[src/rtl/fp_pkg.sv]
// Shared precision encodings, field widths and helpers for the FP pack stage.
// Used by fp_pack and fp_pack_fmt.
package fp_pkg;

  typedef enum logic [1:0] {
    FMT_FP16 = 2'b00,
    FMT_FP32 = 2'b01,
    FMT_FP64 = 2'b10
  } fmt_e;

  localparam int FP64_EW = 11;
  localparam int FP64_MW = 52;
  localparam int FP32_EW = 8;
  localparam int FP32_MW = 23;
  localparam int FP16_EW = 5;
  localparam int FP16_MW = 10;

  localparam int FP64_EMAX = 2047;
  localparam int FP32_EMAX = 255;
  localparam int FP16_EMAX = 31;

  // Encoding 11 is folded onto FP64.
  function automatic fmt_e prec_fmt(input logic [1:0] p);
    fmt_e f;
    unique case (p)
      2'b00:   f = FMT_FP16;
      2'b01:   f = FMT_FP32;
      default: f = FMT_FP64;
    endcase
    return f;
  endfunction

  function automatic logic [1:0] delta_inc(input logic [1:0] d);
    return d[1] ? 2'd2 : {1'b0, d[0]};
  endfunction

  function automatic logic [51:0] mant_mask(
    input fmt_e f,
    input logic [51:0] m
  );
    logic [51:0] r;
    unique case (f)
      FMT_FP16: r = {42'b0, m[9:0]};
      FMT_FP32: r = {29'b0, m[22:0]};
      default:  r = m;
    endcase
    return r;
  endfunction

endpackage

[src/rtl/fp_pack_fmt.sv]
// Stage-2 classify-and-pack: zero / overflow / underflow / normal
// for FP64, FP32 and FP16, zero-extended to OUT_W.
module fp_pack_fmt
  import fp_pkg::*;
#(
  parameter int EXP_W = 13,
  parameter int OUT_W = 64
) (
  input  logic [1:0]             fmt,
  input  logic                   sign,
  input  logic                   is_zero,
  input  logic signed [EXP_W:0]  e1,
  input  logic [51:0]            mant,
  output logic [OUT_W-1:0]       result,
  output logic                   ovf,
  output logic                   unf
);

  logic signed [EXP_W:0] emax;
  logic [63:0] zero_p;
  logic [63:0] inf_p;
  logic [63:0] norm_p;
  logic [63:0] packed_v;
  logic        e_le0;

  always_comb begin
    emax   = (EXP_W+1)'(FP64_EMAX);
    zero_p = {sign, 63'b0};
    inf_p  = {sign, 11'h7ff, 52'b0};
    norm_p = {sign, e1[10:0], mant};
    unique case (fmt)
      FMT_FP16: begin
        emax   = (EXP_W+1)'(FP16_EMAX);
        zero_p = {48'b0, sign, 15'b0};
        inf_p  = {48'b0, sign, 5'h1f, 10'b0};
        norm_p = {48'b0, sign, e1[4:0], mant[9:0]};
      end
      FMT_FP32: begin
        emax   = (EXP_W+1)'(FP32_EMAX);
        zero_p = {32'b0, sign, 31'b0};
        inf_p  = {32'b0, sign, 8'hff, 23'b0};
        norm_p = {32'b0, sign, e1[7:0], mant[22:0]};
      end
      default: ;
    endcase
  end

  assign e_le0 = e1[EXP_W] || (e1 == '0);

  // Priority: exact zero, then overflow, then flush-to-zero.
  always_comb begin
    ovf      = 1'b0;
    unf      = 1'b0;
    packed_v = norm_p;
    if (is_zero) begin
      packed_v = zero_p;
    end else if (e1 >= emax) begin
      packed_v = inf_p;
      ovf      = 1'b1;
    end else if (e_le0) begin
      packed_v = zero_p;
      unf      = 1'b1;
    end
  end

  assign result = OUT_W'(packed_v);

endmodule

[src/rtl/fp_pack.sv]
// Two-stage valid/ready shell packing rounded mantissa into FP64/32/16.
// Optional sticky flags: define FP_PACK_STICKY_FLAGS_EN.
module fp_pack
  import fp_pkg::*;
#(
  parameter int EXP_W = 13,
  parameter int OUT_W = 64
) (
  input  logic             clk,
  input  logic             rst,
  input  logic             in_valid,
  output logic             in_ready,
  input  logic [1:0]       precision,
  input  logic             sign,
  input  logic             is_zero,
  input  logic [EXP_W-1:0] exp_sum,
  input  logic [1:0]       exp_delta,
  input  logic [51:0]      norm_in,
  output logic             out_valid,
  input  logic             out_ready,
  output logic [OUT_W-1:0] result,
  output logic             ovf,
  output logic             unf
`ifdef FP_PACK_STICKY_FLAGS_EN
  ,
  input  logic             flag_clr,
  output logic             sticky_ovf,
  output logic             sticky_unf
`endif
);

  logic s1_v;
  logic s2_v;
  logic adv1;
  logic adv2;

  logic                  s1_sign;
  logic                  s1_zero;
  logic [1:0]            s1_fmt;
  logic signed [EXP_W:0] s1_e;
  logic [51:0]           s1_m;

  logic signed [EXP_W:0] e1_n;
  logic [OUT_W-1:0]      f_res;
  logic                  f_ovf;
  logic                  f_unf;

  assign adv2      = !s2_v || out_ready;
  assign adv1      = !s1_v || adv2;
  assign in_ready  = adv1;
  assign out_valid = s2_v;

  assign e1_n = $signed({exp_sum[EXP_W-1], exp_sum})
              + $signed({{(EXP_W-1){1'b0}}, delta_inc(exp_delta)});

  always_ff @(posedge clk or posedge rst) begin
    if (rst) begin
      s1_v    <= 1'b0;
      s1_sign <= 1'b0;
      s1_zero <= 1'b0;
      s1_fmt  <= 2'b00;
      s1_e    <= '0;
      s1_m    <= '0;
    end else if (adv1) begin
      s1_v <= in_valid;
      if (in_valid) begin
        s1_sign <= sign;
        s1_zero <= is_zero;
        s1_fmt  <= prec_fmt(precision);
        s1_e    <= e1_n;
        s1_m    <= mant_mask(prec_fmt(precision), norm_in);
      end
    end
  end

  fp_pack_fmt #(
    .EXP_W (EXP_W),
    .OUT_W (OUT_W)
  ) u_fmt (
    .fmt     (s1_fmt),
    .sign    (s1_sign),
    .is_zero (s1_zero),
    .e1      (s1_e),
    .mant    (s1_m),
    .result  (f_res),
    .ovf     (f_ovf),
    .unf     (f_unf)
  );

  // Output regs hold while stalled so downstream sees a stable value.
  always_ff @(posedge clk or posedge rst) begin
    if (rst) begin
      s2_v   <= 1'b0;
      result <= '0;
      ovf    <= 1'b0;
      unf    <= 1'b0;
    end else if (adv2) begin
      s2_v <= s1_v;
      if (s1_v) begin
        result <= f_res;
        ovf    <= f_ovf;
        unf    <= f_unf;
      end
    end
  end

`ifdef FP_PACK_STICKY_FLAGS_EN
  logic xfer;
  assign xfer = out_valid && out_ready;

  // Set beats clear when both land in one cycle.
  always_ff @(posedge clk or posedge rst) begin
    if (rst) begin
      sticky_ovf <= 1'b0;
      sticky_unf <= 1'b0;
    end else begin
      if (xfer && ovf)   sticky_ovf <= 1'b1;
      else if (flag_clr) sticky_ovf <= 1'b0;
      if (xfer && unf)   sticky_unf <= 1'b1;
      else if (flag_clr) sticky_unf <= 1'b0;
    end
  end
`endif

endmodule

[config.mk]
export PLATFORM = ihp-sg13g2
export DESIGN_NAME = fp_pack
export DESIGN_NICKNAME = d
export VERILOG_FILES = /design/src/rtl/fp_pkg.sv /design/src/rtl/fp_pack_fmt.sv /design/src/rtl/fp_pack.sv
export SDC_FILE = /design/constraint.sdc
export NUM_CORES = 1
export LEC_CHECK = 0
export ABC_AREA = 1
export BUFFER_PORTS_ARGS = -buffer_cell sg13g2_buf_2
export CORE_MARGIN = 18
export CORE_UTILIZATION = 50
export CTS_BUF_LIST = sg13g2_buf_4
export DETAILED_ROUTE_END_ITERATION = 8
export PLACE_DENSITY_LB_ADDON = 0.3
export SETUP_SLACK_MARGIN = 0.4
export SLEW_MARGIN = 30
export SYNTH_ARGS = -nofsm -noshare
export SYNTH_HDL_FRONTEND = slang
export SYNTH_SLANG_ARGS = --single-unit
[constraint.sdc]
create_clock -name clk -period 4 [get_ports clk]
set_clock_uncertainty 0.1 [all_clocks]
set_input_delay 0.4 -clock clk [delete_from_list [all_inputs] [get_ports clk]]
set_output_delay 0.4 -clock clk [all_outputs]
set_load 0.02 [all_outputs]
# [After elaboration in Yosys (flattened, before gate mapping)]
# Cells that the tools add are included.
[totals] reg_bits=138 in_bits=75
[classes] n_addsub=1 order_cmp=1 eq_ne=3 muxes=17 reduce_logical=11
[ops] operator="one-hot mux 64 bit (2 select lines)" count=3
[ops] operator="2-to-1 mux 64 bit" count=3
[ops] operator="one-hot mux 52 bit (2 select lines)" count=1
[ops] operator="one-hot mux 11 bit (2 select lines)" count=1
[ops] operator="adder 13 x 3 -> 14 bit" count=1
[ops] operator="greater-or-equal comparator 14 x 12 -> 1 bit" count=1
[ops] operator="logical NOT 14 bit" count=1
[ops] operator="equality test 2 x 1 -> 1 bit (second input constant)" count=3
[ops] operator="logical NOT 2 bit" count=3
[ops] operator="2-to-1 mux 2 bit" count=3
[ops] operator="2-to-1 mux 1 bit" count=5
[ops] operator="one-hot mux 2 bit (2 select lines)" count=1
[ops] operator="AND reduction 2 bit" count=2
[ops] operator="logical OR 1 bit" count=3
[ops] operator="logical NOT 1 bit" count=2

# [Longest topological paths before layout]
# Gate-level depths: netlist of the first run.
[depth] depth_word=6 ltp_mapped=11 ltp_nobuf=11

# [Cells and area by module]
# From an unflattened synthesis of the first run, not the netlist that was laid out.
[unflattened] hier_cells=645 hier_area_um2=11790.0
[by_module_without_submodules] module="fp_pack" n_inst=1 cells_per_inst=455 area_per_inst_um2=10073.5 seq_area_each_um2=6760.5
[by_module_without_submodules] module="fp_pack_fmt" n_inst=1 cells_per_inst=190 area_per_inst_um2=1716.4 seq_area_each_um2=0.0

# [Worst setup path after synthesis of the first run]
# OpenSTA, ideal clock, no wires.
[synth_timing] path_type="in2reg" start="input port exp_sum[1]" end="register s1_e[12]" t_arrival_ns=1.288 required_ns=3.783 slack_ns=2.496 path_stages=10 cell_sequence="inv_1 -> nor3_2 -> nand3_1 -> nor3_2 -> nand3_1 -> nor3_2 -> nand3_1 -> nand2_2 -> nand2_2 -> nand2_2"
[synth_via] elab_chain_cells=1
[synth_lines] element="from (decl)" line_no="fp_pack.sv:16" source="input logic [EXP_W-1:0] exp_sum,"
[synth_lines] element="adder 13 x 3 -> 14 bit" line_no="fp_pack.sv:54" source="+ $signed({{(EXP_W-1){1'b0}}, delta_inc(exp_delta)});"
[synth_lines] element="to (signal assigned)" line_no="fp_pack.sv:70" source="s1_e <= e1_n;"
[synth_lines] element="to (decl)" line_no="fp_pack.sv:40" source="logic signed [EXP_W:0] s1_e;"
# No other way between the ends.
# A chain may end at the register's enable or synchronous reset.

# [Worst setup path in the final report of the first run]
[layout_timing] start="register s2_v, in the netlist out_valid" end="register s1_m[49]"
[layout_via] elab_chain_cells=4
[layout_lines] element="from (decl)" line_no="fp_pack.sv:33" source="logic s2_v;"
[layout_lines] element="from (signal assigned)" line_no="fp_pack.sv:98" source="s2_v <= s1_v;"
[layout_lines] element="logical NOT 1 bit" line_no="fp_pack.sv:48" source="assign adv2 = !s2_v || out_ready;"
[layout_lines] element="logical OR 1 bit" line_no="fp_pack.sv:48"
[layout_lines] element="logical OR 1 bit" line_no="fp_pack.sv:49" source="assign adv1 = !s1_v || adv2;"
[layout_lines] element="AND reduction 2 bit (no source line)"
[layout_lines] element="to (signal assigned)" line_no="fp_pack.sv:71" source="s1_m <= mant_mask(prec_fmt(precision), norm_in);"
[layout_lines] element="to (decl)" line_no="fp_pack.sv:41" source="logic [51:0] s1_m;"
# No other way between the ends.

==> impl_metrics.py, run 1 <==
metrics = {
    "cells_and_area": {
        "antennaDiodeCount": 0,
        "area_growth_syn_to_layout_pct": 20.3,
        "nNetsFinal": 943,
        "nFillCells": 1091,
        "drive_above_1_share_pct": 23.2,
    },
    "grt": {
        "final_global_route_overflow_total": 0,
        "number_of_antenna_violations_at_the_first_check_in_global_routing": 0,
        "track_usage_pct": 8.95,
        "first_global_vias": 5310,
        "grt_first_pass_wirelength_um": 34800,
        "pin_count_of_the_biggest_net_entering_global_routing": 17,
    },
    "logic_synthesis": {
        "synth_cells": 643,
        "synth.cell_area_um2": 11000,
        "yosysSeqAreaShare_pct": 61.6,
        "post_synth_num_cell_types": 24,
        "synth_ff_type": "sg13g2_dfrbpq_1",
        "synth_area_per_cell_um2": 17.1,
        "synth_seq_cells": 138,
        "synthesis.nets": 718,
        "ys_warn_count": 1,
    },
    "power": {
        "power-per-cell-area_nw_per_um2": 251,
        "power.net_switching_mw": 0.665,
        "max-vdd-ir-drop_uv": 6280,
        "flop_pwr_share_pct": 63.6,
        "leakage_nw": 576,
        "power_report.internal_total_mw": 2.65,
        "combinationalPowerShare_pct": 11.8,
        "p_clk_share_pct": 24.6,
        "power.total_mw": 3.32,
        "switching_share_pct": 20.0,
    },
    "clocking": {
        "cts_buffers": 49,
        "cts_resized": 0,
        "postCtsSetupRepairBufs": 0,
        "cts_hold_buffers": 0,
        "clk_root_buffer_cell": "sg13g2_buf_4",
        "cts.reportedPaths.clkPinSlew_ns": 0.05,
        "cts_num_sinks": 138,
        "clock_buffer_depth": 3,
        "cts_tree": "built",
        "cts_max_level": 5,
        "latest_clock_arrival_within_the_worst_skew_pair_ns": 0.38,
    },
    "routing": {
        "routed_wire_length_per_instance_um": 25.8,
        "num_vias": 5020,
        "post_drt_antenna_nets": 0,
        "detail_route.vias_per_cell": 5.73,
        "drtIter0Drc": 258,
        "routed_wl_um": 22600,
        "detail_route.drc_violations": 0,
        "detail_route.first_pass.iterations": 4,
    },
    "status": {
        "run_status": "finished, violations left",
        "violations": "fanout limit",
    },
    "timing": {
        "setup_viol_count_final": 0,
        "max_fanout_violation_count": 1,
        "tightestPinTransition_ns": 0.320,
        "fin_tns_setup_ns": 0,
        "relSlewSlack_pct": 87.2,
        "max_freq_mhz": 537,
        "grt_setup_unrepaired": "no",
        "finalCriticalPeriod_ns": 1.86,
        "timing.final.hold_violations": 0,
        "final-max-slew-violation-count": 0,
        "final.period_utilization_pct": 46.6,
    },
    "worst_setup_path": {
        "timing.critical_path.cells": "nand3_1 -> nand2_1 -> inv_1 -> buf_1 -> buf_1 -> buf_1 -> buf_1 -> buf_1 -> nand3_1 -> o21ai_1",
        "cp_data_required_time_ns": 4.14,
        "critical_path.endpoint_type": "flip-flop",
        "critical_path.n_buffers_inverters": 6,
        "timing.critical_path.slowest_cell_delay_ns": 0.20,
        "timing.critical_path.mode_cell": "sg13g2_buf_1",
        "startpoint_type_of_the_worst_setup_path": "flip-flop",
        "worst_ep_arrival_time_ns": 2.01,
        "critPathSlowestCell": "sg13g2_nand2_1",
        "critPathTopFamily": "buffers and inverters",
        "path_max_fanout": 8,
        "critical_path_type": "reg -> reg",
    },
    "die": {
        "floorplan.initialDensity_pct": 51.7,
        "floorplan.die.height_um": 184,
        "die_area_um2": 33900,
        "placement_rows": 38,
        "boundaryPins": 143,
        "n_tap_cell": 0,
        "core_area_um2": 21200,
        "die_width_um": 184,
    },
    "worst_hold_path": {
        "hold_path_class": "in -> reg",
    },
    "place": {
        "finalWeightedCongestion": 0.551,
        "port_buffers": 142,
        "place.detailed.hpwl_um": 17800,
    },
    "run": {
        "maxCapViolations": 0,
    },
}
[per-stage QoR]
step                util, %  area (µm²)  setup WS (ns)  hold slack [ns]  instances
floorplan                 -       11000          0.936            0.166        643
global route           62.2       13200           1.87           0.0515        876
CTS                    62.2       13200           2.13           0.0643        876
finish                 62.2       13200           2.14           0.0878        876
global placement       58.6       12400           1.96            0.173        817
detailed placement     58.6       12400           1.85            0.180        817
[cell type report]
| class | instances | area, µm² | area share (%) |
|---|---|---|---|
| multi-input combinational | 368 | 3350 | 25.4 |
| inverter | 102 | 555 | 4.20 |
| sequential | 138 | 6760 | 51.2 |
| clock buffer | 49 | 711 | 5.38 |
| clock inverter | 10 | 54.4 | 0.412 |
| timing repair buffer | 209 | 1770 | 13.4 |
[synthesized netlist by cell type, drive strengths merged, types with 8 or more instances]
cell      n  area, µm²
nand2    92        689
a22oi    13        141
nor3      8       94.3
buf      35        310
nor2b    12        109
nand3    54        490
dfrbpq  138       6760
o21ai   124       1120
nor2     21        160
a21oi    21        196
inv     102        555
mux2     11        200
[worst paths after layout]
check | depth (start not counted) | endpoint | startpoint | slack [ns]
max in group asynchronous | 6 | result[57] | rst | 2.58
max reg2reg | 10 | s1_m[49] | out_valid | 2.14
min reg2reg | 2 | result[28] | result[28] | 0.19
min | 3 | s1_m[35] | norm_in[35] | 0.09
max | 10 | s1_m[49] | out_valid | 2.14
min in group asynchronous | 2 | s1_m[16] | rst | 0.29
[cells by family (layout without fill, tap and decap cells)]
group / count (synthesis) / after routing / share of synthesized area, %
compound gates: 160 / 160 / 13.5
buf+inv: 137 / 370 / 7.88
mux: 11 / 11 / 1.82
flops: 138 / 138 / 61.6
xor+xnor: 5 / 5 / 0.661
simple gates: 192 / 192 / 14.5
[state kept, by name, summed over array words and instances (netlist names)]
signal,count
out_valid,1
ovf,1
result,64
s1_e,14
s1_fmt,2
s1_m,52
s1_sign,1
s1_v,1
s1_zero,1
unf,1
[cells in the final DEF, fill, tap and decap left out, drive strengths merged, types with 8 or more instances in the layout]
cell type	count
a21oi	21
nor2b	12
inv	112
o21ai	124
nand2	92
nor3	8
nor2	21
a22oi	13
dfrbpq	138
buf	258
nand3	54
mux2	11
[worst register-to-register path: cells and delay by family (launching register included)]
| family | cells | stage delay (ns) |
|---|---|---|
| buf+inv | 6 | 0.98 |
| simple gates | 3 | 0.39 |
| flops | 1 | 0.19 |
| compound gates | 1 | 0.06 |
[power by group through the flow]
stage | sequential, mW | combinational, mW | clock [mW]
2_1_floorplan | 2.16 | 0.210 | 0
3_3_place_gp | 2.13 | 0.378 | 0
3_5_place_dp | 2.13 | 0.388 | 0
4_1_cts | 2.11 | 0.391 | 0.824
5_1_grt | 2.12 | 0.433 | 0.892
6_report | 2.11 | 0.390 | 0.817
[per-layer routing]
metal / up-vias / share of wire [%] / GRT usage [%] / routed length [µm]
Metal5: - / 0.013 / 0 / 3
Metal4: 2 / 2.5 / 0 / 558
Metal3: 93 / 46 / 14.6 / 10500
Metal2: 2266 / 51 / 22.0 / 11600
Metal1: 2659 / - / - / -
No activity file was read; power rests on OpenSTA's default activity.
==> inputs of run 2 (changes only) <==
- ABC_AREA: 1 -> 0
- clock period: 4 -> 1.89 ns (I/O delays scaled with it)
==> run 2 against run 1 <==
Compared with the run above:
- the run still ends with fanout limit unresolved
- routed wire length rose by 12%
- flip-flop and latch count did not move
- final cell count rose by 13%
- critical path depth fell by 1
- via count rose by 12%
- hold slack got worse by 0.063 ns
- count of clock-buffer cells in the layout did not move
- fmax rose by 21%
- die area rose by 1.0%
- utilization rose by 6.5 points
- sequential share of layout area fell by 6.2 points
- critical endpoint is now result[29]
- largest cell class unchanged
==> impl_metrics.py, run 2 <==
metrics = {
    "status": {
        "run_status": "finished, violations left",
        "violations": "fanout limit",
    },
    "logic_synthesis": {
        "ys_warn_count": 1,
        "synth_cells": 644,
        "synth_area_per_cell_um2": 17.3,
        "synth.cell_area_um2": 11100,
        "post-synth-top-area-cell": "sg13g2_dfrbpq_1",
        "yosysSeqAreaShare_pct": 60.8,
        "synth_seq_cells": 138,
        "yosys.area.top_type_share_pct": 60.8,
        "synth_ff_type": "sg13g2_dfrbpq_1",
        "netlist_top_cells_count": "sg13g2_nand2_1 (161), sg13g2_dfrbpq_1 (138), sg13g2_o21ai_1 (121)",
        "post_synth_main_area_contributors": "sg13g2_dfrbpq_1 (61%), sg13g2_nand2_1 (11%), sg13g2_o21ai_1 (9.9%)",
        "post-synth-top-count-cell": "sg13g2_nand2_1",
        "post_synth_num_cell_types": 31,
        "synthesis.nets": 719,
    },
    "die": {
        "n_tap_cell": 0,
        "die_width_um": 185,
        "floorplan.initialDensity_pct": 50.7,
        "placement_rows": 39,
        "floorplan.die.height_um": 185,
        "die_area_um2": 34300,
        "boundaryPins": 143,
        "core_area_um2": 21900,
    },
    "grt": {
        "pin_count_of_the_biggest_net_entering_global_routing": 17,
        "track_usage_pct": 9.80,
        "number_of_antenna_violations_at_the_first_check_in_global_routing": 0,
        "first_global_vias": 5744,
        "final_global_route_overflow_total": 0,
        "grt_first_pass_wirelength_um": 38700,
    },
    "timing": {
        "tightestPinTransition_ns": 0.309,
        "setup_viol_count_final": 0,
        "hold-worst-slack_ns": 0.0248,
        "relSlewSlack_pct": 87.7,
        "final.period_utilization_pct": 81.4,
        "fin_tns_setup_ns": 0,
        "timing.final.hold_violations": 0,
        "finalCriticalPeriod_ns": 1.54,
        "final-max-slew-violation-count": 0,
        "max_fanout_violation_count": 1,
        "max_freq_mhz": 650,
        "grt_setup_unrepaired": "yes",
        "timing.final.ws_setup_ns": 0.352,
    },
    "routing": {
        "post_drt_antenna_nets": 0,
        "routed_wl_um": 25400,
        "drtIter0Drc": 335,
        "detail_route.drc_violations": 0,
        "detail_route.vias_per_cell": 5.70,
        "num_vias": 5635,
        "detail_route.first_pass.iterations": 5,
        "routed_wire_length_per_instance_um": 25.7,
    },
    "place": {
        "place_area_um2": 12700,
        "dp_worst_setup_slack_ns": 0.193,
        "port_buffers": 142,
        "place.detailed.hpwl_um": 18300,
        "finalWeightedCongestion": 0.537,
    },
    "cells_and_area": {
        "nNetsFinal": 1055,
        "area.sequential_um2": 6780,
        "nFillCells": 1023,
        "max_ffs_per_register": 64,
        "mostFrequentLayoutCell": "sg13g2_nand2_1",
        "final_core_utilization_pct": 68.7,
        "fin_area_um2": 15100,
        "area_growth_syn_to_layout_pct": 35.5,
        "antennaDiodeCount": 0,
        "drive_above_1_share_pct": 24.0,
        "most-common-layout-cells": "sg13g2_nand2_1 (159), sg13g2_buf_2 (155), sg13g2_dfrbpq_1 (127)",
        "multi_input_area_um2": 3760,
        "layout_top_registers": "result x64, s1_m x52, s1_e x14",
        "max_flop_register": "result",
    },
    "worst_setup_path": {
        "worst_ep_arrival_time_ns": 1.70,
        "critical_path.endpoint_type": "flip-flop",
        "critical_path_type": "reg -> reg",
        "startpoint_type_of_the_worst_setup_path": "flip-flop",
        "setup.reg_to_reg.worst_slack_ns": 0.35,
        "crit-reg2reg-capture": "result[29]",
        "worstReg2RegStart": "s1_e[2]",
        "path_max_fanout": 8,
        "cp_data_required_time_ns": 2.05,
        "r2r_cells": 9,
    },
    "run": {
        "maxCapViolations": 0,
    },
    "clocking": {
        "cts_buffers": 49,
        "cts_num_sinks": 138,
        "cts_max_level": 5,
        "cts.reportedPaths.clkPinSlew_ns": 0.04,
        "clk_root_buffer_cell": "sg13g2_buf_4",
        "latest_clock_arrival_within_the_worst_skew_pair_ns": 0.39,
        "clock_buffer_depth": 3,
        "cts_tree": "built",
    },
    "worst_hold_path": {
        "hold_path_class": "in -> reg",
        "worst_hold_path.endpoint": "s1_e[1]",
        "hp-start": "exp_sum[1]",
        "min_path_cells": 4,
    },
    "power": {
        "leakage_nw": 543,
        "max-vdd-ir-drop_uv": 8310,
        "power-per-cell-area_nw_per_um2": 468,
    },
}
## run 2: per-stage QoR
step,std cells,power (mW)
after global routing,988,7.33
after CTS,961,6.99
after global placement,823,5.18
after floorplan,644,4.88
after detailed placement,823,5.20
final,988,7.05
## run 2: what timing repair did
action | CTS | global route
endpoints found under the hold margin | 71 | 1
endpoints found under the setup margin | 46 | 93
setup buffers | 6 | 26
hold buffers | 73 | 1
resized for setup | 6 | 32
pin swaps | 6 | 24
## run 2: report_power, final
| part | switching [mW] | total [mW] | internal, mW |
|---|---|---|---|
| combinational | 0.468 | 0.872 | 0.403 |
| sequential | 0.138 | 4.47 | 4.33 |
| clock | 0.753 | 1.71 | 0.960 |
| total | 1.36 | 7.05 | 5.69 |
## run 2: cells by family after synthesis
family                 count (synthesis)  share of synthesized area, %
multiplexers                          13                          2.12
flip-flops                           138                          60.8
buffers and inverters                 92                          5.60
XOR/XNOR                              13                          1.70
AO/OA/AOI/OAI                        147                          12.4
AND/OR/NAND/NOR                      241                          17.4
## run 2: worst max path at each step
stage	startpoint	endpoint	cells after the start
3_5_place_dp	s1_e[1]	result[29]	8
5_1_grt	s1_e[2]	result[29]	9
3_3_place_gp	s1_e[3]	result[29]	8
4_1_cts	s1_e[1]	result[29]	9
6_report	s1_e[2]	result[29]	9
2_1_floorplan	out_valid	s1_e[13]	6
## run 2: critical path: stages, from the launching register on
cell             delay, ns
sg13g2_dfrbpq_2       0.24
sg13g2_nand4_1        0.14
sg13g2_nor2_1         0.10
sg13g2_a221oi_1       0.11
sg13g2_buf_1          0.11
sg13g2_o21ai_1        0.19
sg13g2_buf_2          0.15
sg13g2_buf_4          0.12
sg13g2_o21ai_1        0.06
sg13g2_nand2b_1       0.08
## run 2: layout make-up
cell class | count | area share (%)
clock buffers | 49 | 4.72
clock inverters | 10 | 0.361
inverters | 47 | 1.73
multi-input cells | 414 | 25.0
flip-flops and latches | 138 | 45.0
repair buffers | 330 | 23.2
## run 2: layer usage
metal	wire length (µm)	global-route usage (%)
Metal2	13500	24.8
Metal5	15	0
Metal4	792	0.0788
Metal3	11100	15.4
==> inputs of run 3 (changes only) <==
- clock period: 1.89 -> 1.5 ns (I/O delays scaled with it)
==> run 3 against run 2 <==
Compared with the run above:
- via count up 7.4%
- clock power up 27%
- critical path type unchanged
- flip-flop and latch count unchanged
- register-to-register slack worse by 0.28 ns
- hold slack better by 0.0018 ns
- largest power group unchanged
- critical path depth up 3
- sequential power up 26%
- non-clock buffer count up 45
- sequential share of layout area down 4.1 points
- the flow still finishes with violations (fanout limit)
- final cell count up 4.6%
==> impl_metrics.py, run 3 (same netlist as run 2, synthesis figures left out) <==
metrics = {
    "timing": {
        "hold-worst-slack_ns": 0.0266,
        "tightestPinTransition_ns": 0.243,
        "final.period_utilization_pct": 95.3,
        "fin_tns_setup_ns": 0,
        "grt_setup_unrepaired": "yes",
        "max_freq_mhz": 700,
        "finalCriticalPeriod_ns": 1.43,
        "setup_viol_count_final": 0,
        "relSlewSlack_pct": 90.3,
        "max_fanout_violation_count": 1,
        "timing.final.hold_violations": 0,
        "final-max-slew-violation-count": 0,
    },
    "cells_and_area": {
        "layout_top_registers": "result x64, s1_m x52, s1_e x14",
        "nNetsFinal": 1100,
        "max_flop_register": "result",
        "area_growth_syn_to_layout_pct": 49.3,
        "antennaDiodeCount": 0,
        "max_ffs_per_register": 64,
        "drive_above_1_share_pct": 31.7,
        "most-common-layout-cells": "sg13g2_buf_2 (164), sg13g2_dfrbpq_1 (126), sg13g2_o21ai_1 (121)",
        "mostFrequentLayoutCell": "sg13g2_buf_2",
    },
    "worst_setup_path": {
        "startpoint_type_of_the_worst_setup_path": "flip-flop",
        "crit-reg2reg-capture": "result[31]",
        "worst_ep_arrival_time_ns": 1.58,
        "path_max_fanout": 5,
        "cp_data_required_time_ns": 1.66,
        "critical_path_type": "reg -> reg",
        "worstReg2RegStart": "s1_e[2]",
        "setup.reg_to_reg.worst_slack_ns": 0.07,
        "r2r_cells": 12,
        "critical_path.endpoint_type": "flip-flop",
    },
    "die": {
        "floorplan.initialDensity_pct": 50.7,
        "boundaryPins": 143,
        "die_width_um": 185,
        "placement_rows": 39,
        "core_area_um2": 21900,
        "floorplan.die.height_um": 185,
        "n_tap_cell": 0,
        "die_area_um2": 34300,
    },
    "routing": {
        "routed_wire_length_per_instance_um": 27.0,
        "detail_route.drc_violations": 0,
        "drtIter0Drc": 364,
        "detail_route.first_pass.iterations": 5,
        "detail_route.vias_per_cell": 5.86,
        "num_vias": 6052,
        "post_drt_antenna_nets": 0,
        "routed_wl_um": 27900,
    },
    "clocking": {
        "latest_clock_arrival_within_the_worst_skew_pair_ns": 0.38,
        "clock_buffer_depth": 3,
        "cts_num_sinks": 138,
        "cts.reportedPaths.clkPinSlew_ns": 0.04,
        "clk_root_buffer_cell": "sg13g2_buf_4",
        "cts_max_level": 5,
        "cts_tree": "built",
        "cts_buffers": 49,
    },
    "grt": {
        "final_global_route_overflow_total": 0,
        "grt_first_pass_wirelength_um": 40000,
        "number_of_antenna_violations_at_the_first_check_in_global_routing": 0,
        "track_usage_pct": 10.1,
        "pin_count_of_the_biggest_net_entering_global_routing": 17,
        "first_global_vias": 5901,
    },
    "power": {
        "flop_pwr_share_pct": 61.0,
        "switching_share_pct": 20.0,
        "combinationalPowerShare_pct": 15.4,
        "leakage_nw": 503,
        "max-vdd-ir-drop_uv": 22300,
        "power-per-cell-area_nw_per_um2": 557,
        "p_clk_share_pct": 23.6,
        "power_report.internal_total_mw": 7.39,
        "power.net_switching_mw": 1.84,
        "power.total_mw": 9.24,
    },
    "place": {
        "port_buffers": 142,
        "place.detailed.hpwl_um": 18000,
        "finalWeightedCongestion": 0.552,
    },
    "status": {
        "run_status": "finished, violations left",
        "violations": "fanout limit",
    },
    "worst_hold_path": {
        "hold_path_class": "in -> async",
    },
    "run": {
        "maxCapViolations": 0,
    },
}
run 3: layout make-up:
cell class / count / area [µm²]
inverter: 47 / 263
clock inverter: 10 / 54.4
multi-input combinational: 414 / 3960
clock buffer: 49 / 711
timing repair buffer: 375 / 4830
fill: 821 / 5340
sequential: 138 / 6780
run 3: timing repair:
item / in CTS / in global routing
setup endpoints to repair: 125 / 131
pin swaps: 19 / 20
hold buffers: 78 / 0
hold endpoints to repair: 70 / 0
setup buffers: 36 / 19
resized for setup: 55 / 111
run 3: routing by layer:
metal	vias to the layer above	part of all wire, %	routed length, µm	global-route usage [%]
Metal5	-	0.057	16	0
Metal4	6	7.5	2090	0.565
Metal1	2997	-	-	-
Metal3	317	39	10800	14.6
Metal2	2732	54	15000	26.8
run 3: power groups by stage:
stage,Combinational [mW],Clock [mW],Sequential [mW]
3_3_place_gp,0.895,0,5.65
5_1_grt,1.53,2.38,5.66
6_report,1.42,2.18,5.64
3_5_place_dp,0.921,0,5.67
2_1_floorplan,0.513,0,5.69
4_1_cts,1.15,2.18,5.62
run 3: per-stage QoR:
step	setup WS (ns)	area, µm²	std cells	utilization, %
2_1_floorplan	0.196	11400	644	-
3_3_place_gp	0.0669	12900	841	58.7
3_5_place_dp	0.00915	12900	841	58.7
4_1_cts	0.163	15400	1014	70.4
5_1_grt	-0.00853	16600	1033	75.7
6_report	0.0706	16600	1033	75.7
run 3: worst max path at each step:
stage / slack (ns) / endpoint / cells after the start / from
after detailed placement: 0.009 / result[58] / 8 / s1_e[0]
after CTS: 0.16 / result[31] / 12 / s1_e[4]
after global placement: 0.07 / result[32] / 7 / s1_e[0]
after global routing: -0.009 / result[11] / 9 / s1_e[9]
final: 0.07 / result[31] / 12 / s1_e[2]
after floorplan: 0.20 / result[15] / 6 / s1_e[8]
run 3: critical path, cell delays in order, from the launching register on:
cell and delay, ns:
sg13g2_dfrbpq_2 0.21, sg13g2_nand4_1 0.15, sg13g2_nor2_2 0.11, sg13g2_a221oi_1 0.09
sg13g2_buf_2 0.12, sg13g2_buf_1 0.08, sg13g2_buf_1 0.06, sg13g2_buf_1 0.06
sg13g2_buf_1 0.06, sg13g2_buf_1 0.06, sg13g2_buf_2 0.07, sg13g2_nor3_2 0.07
sg13g2_o21ai_1 0.07
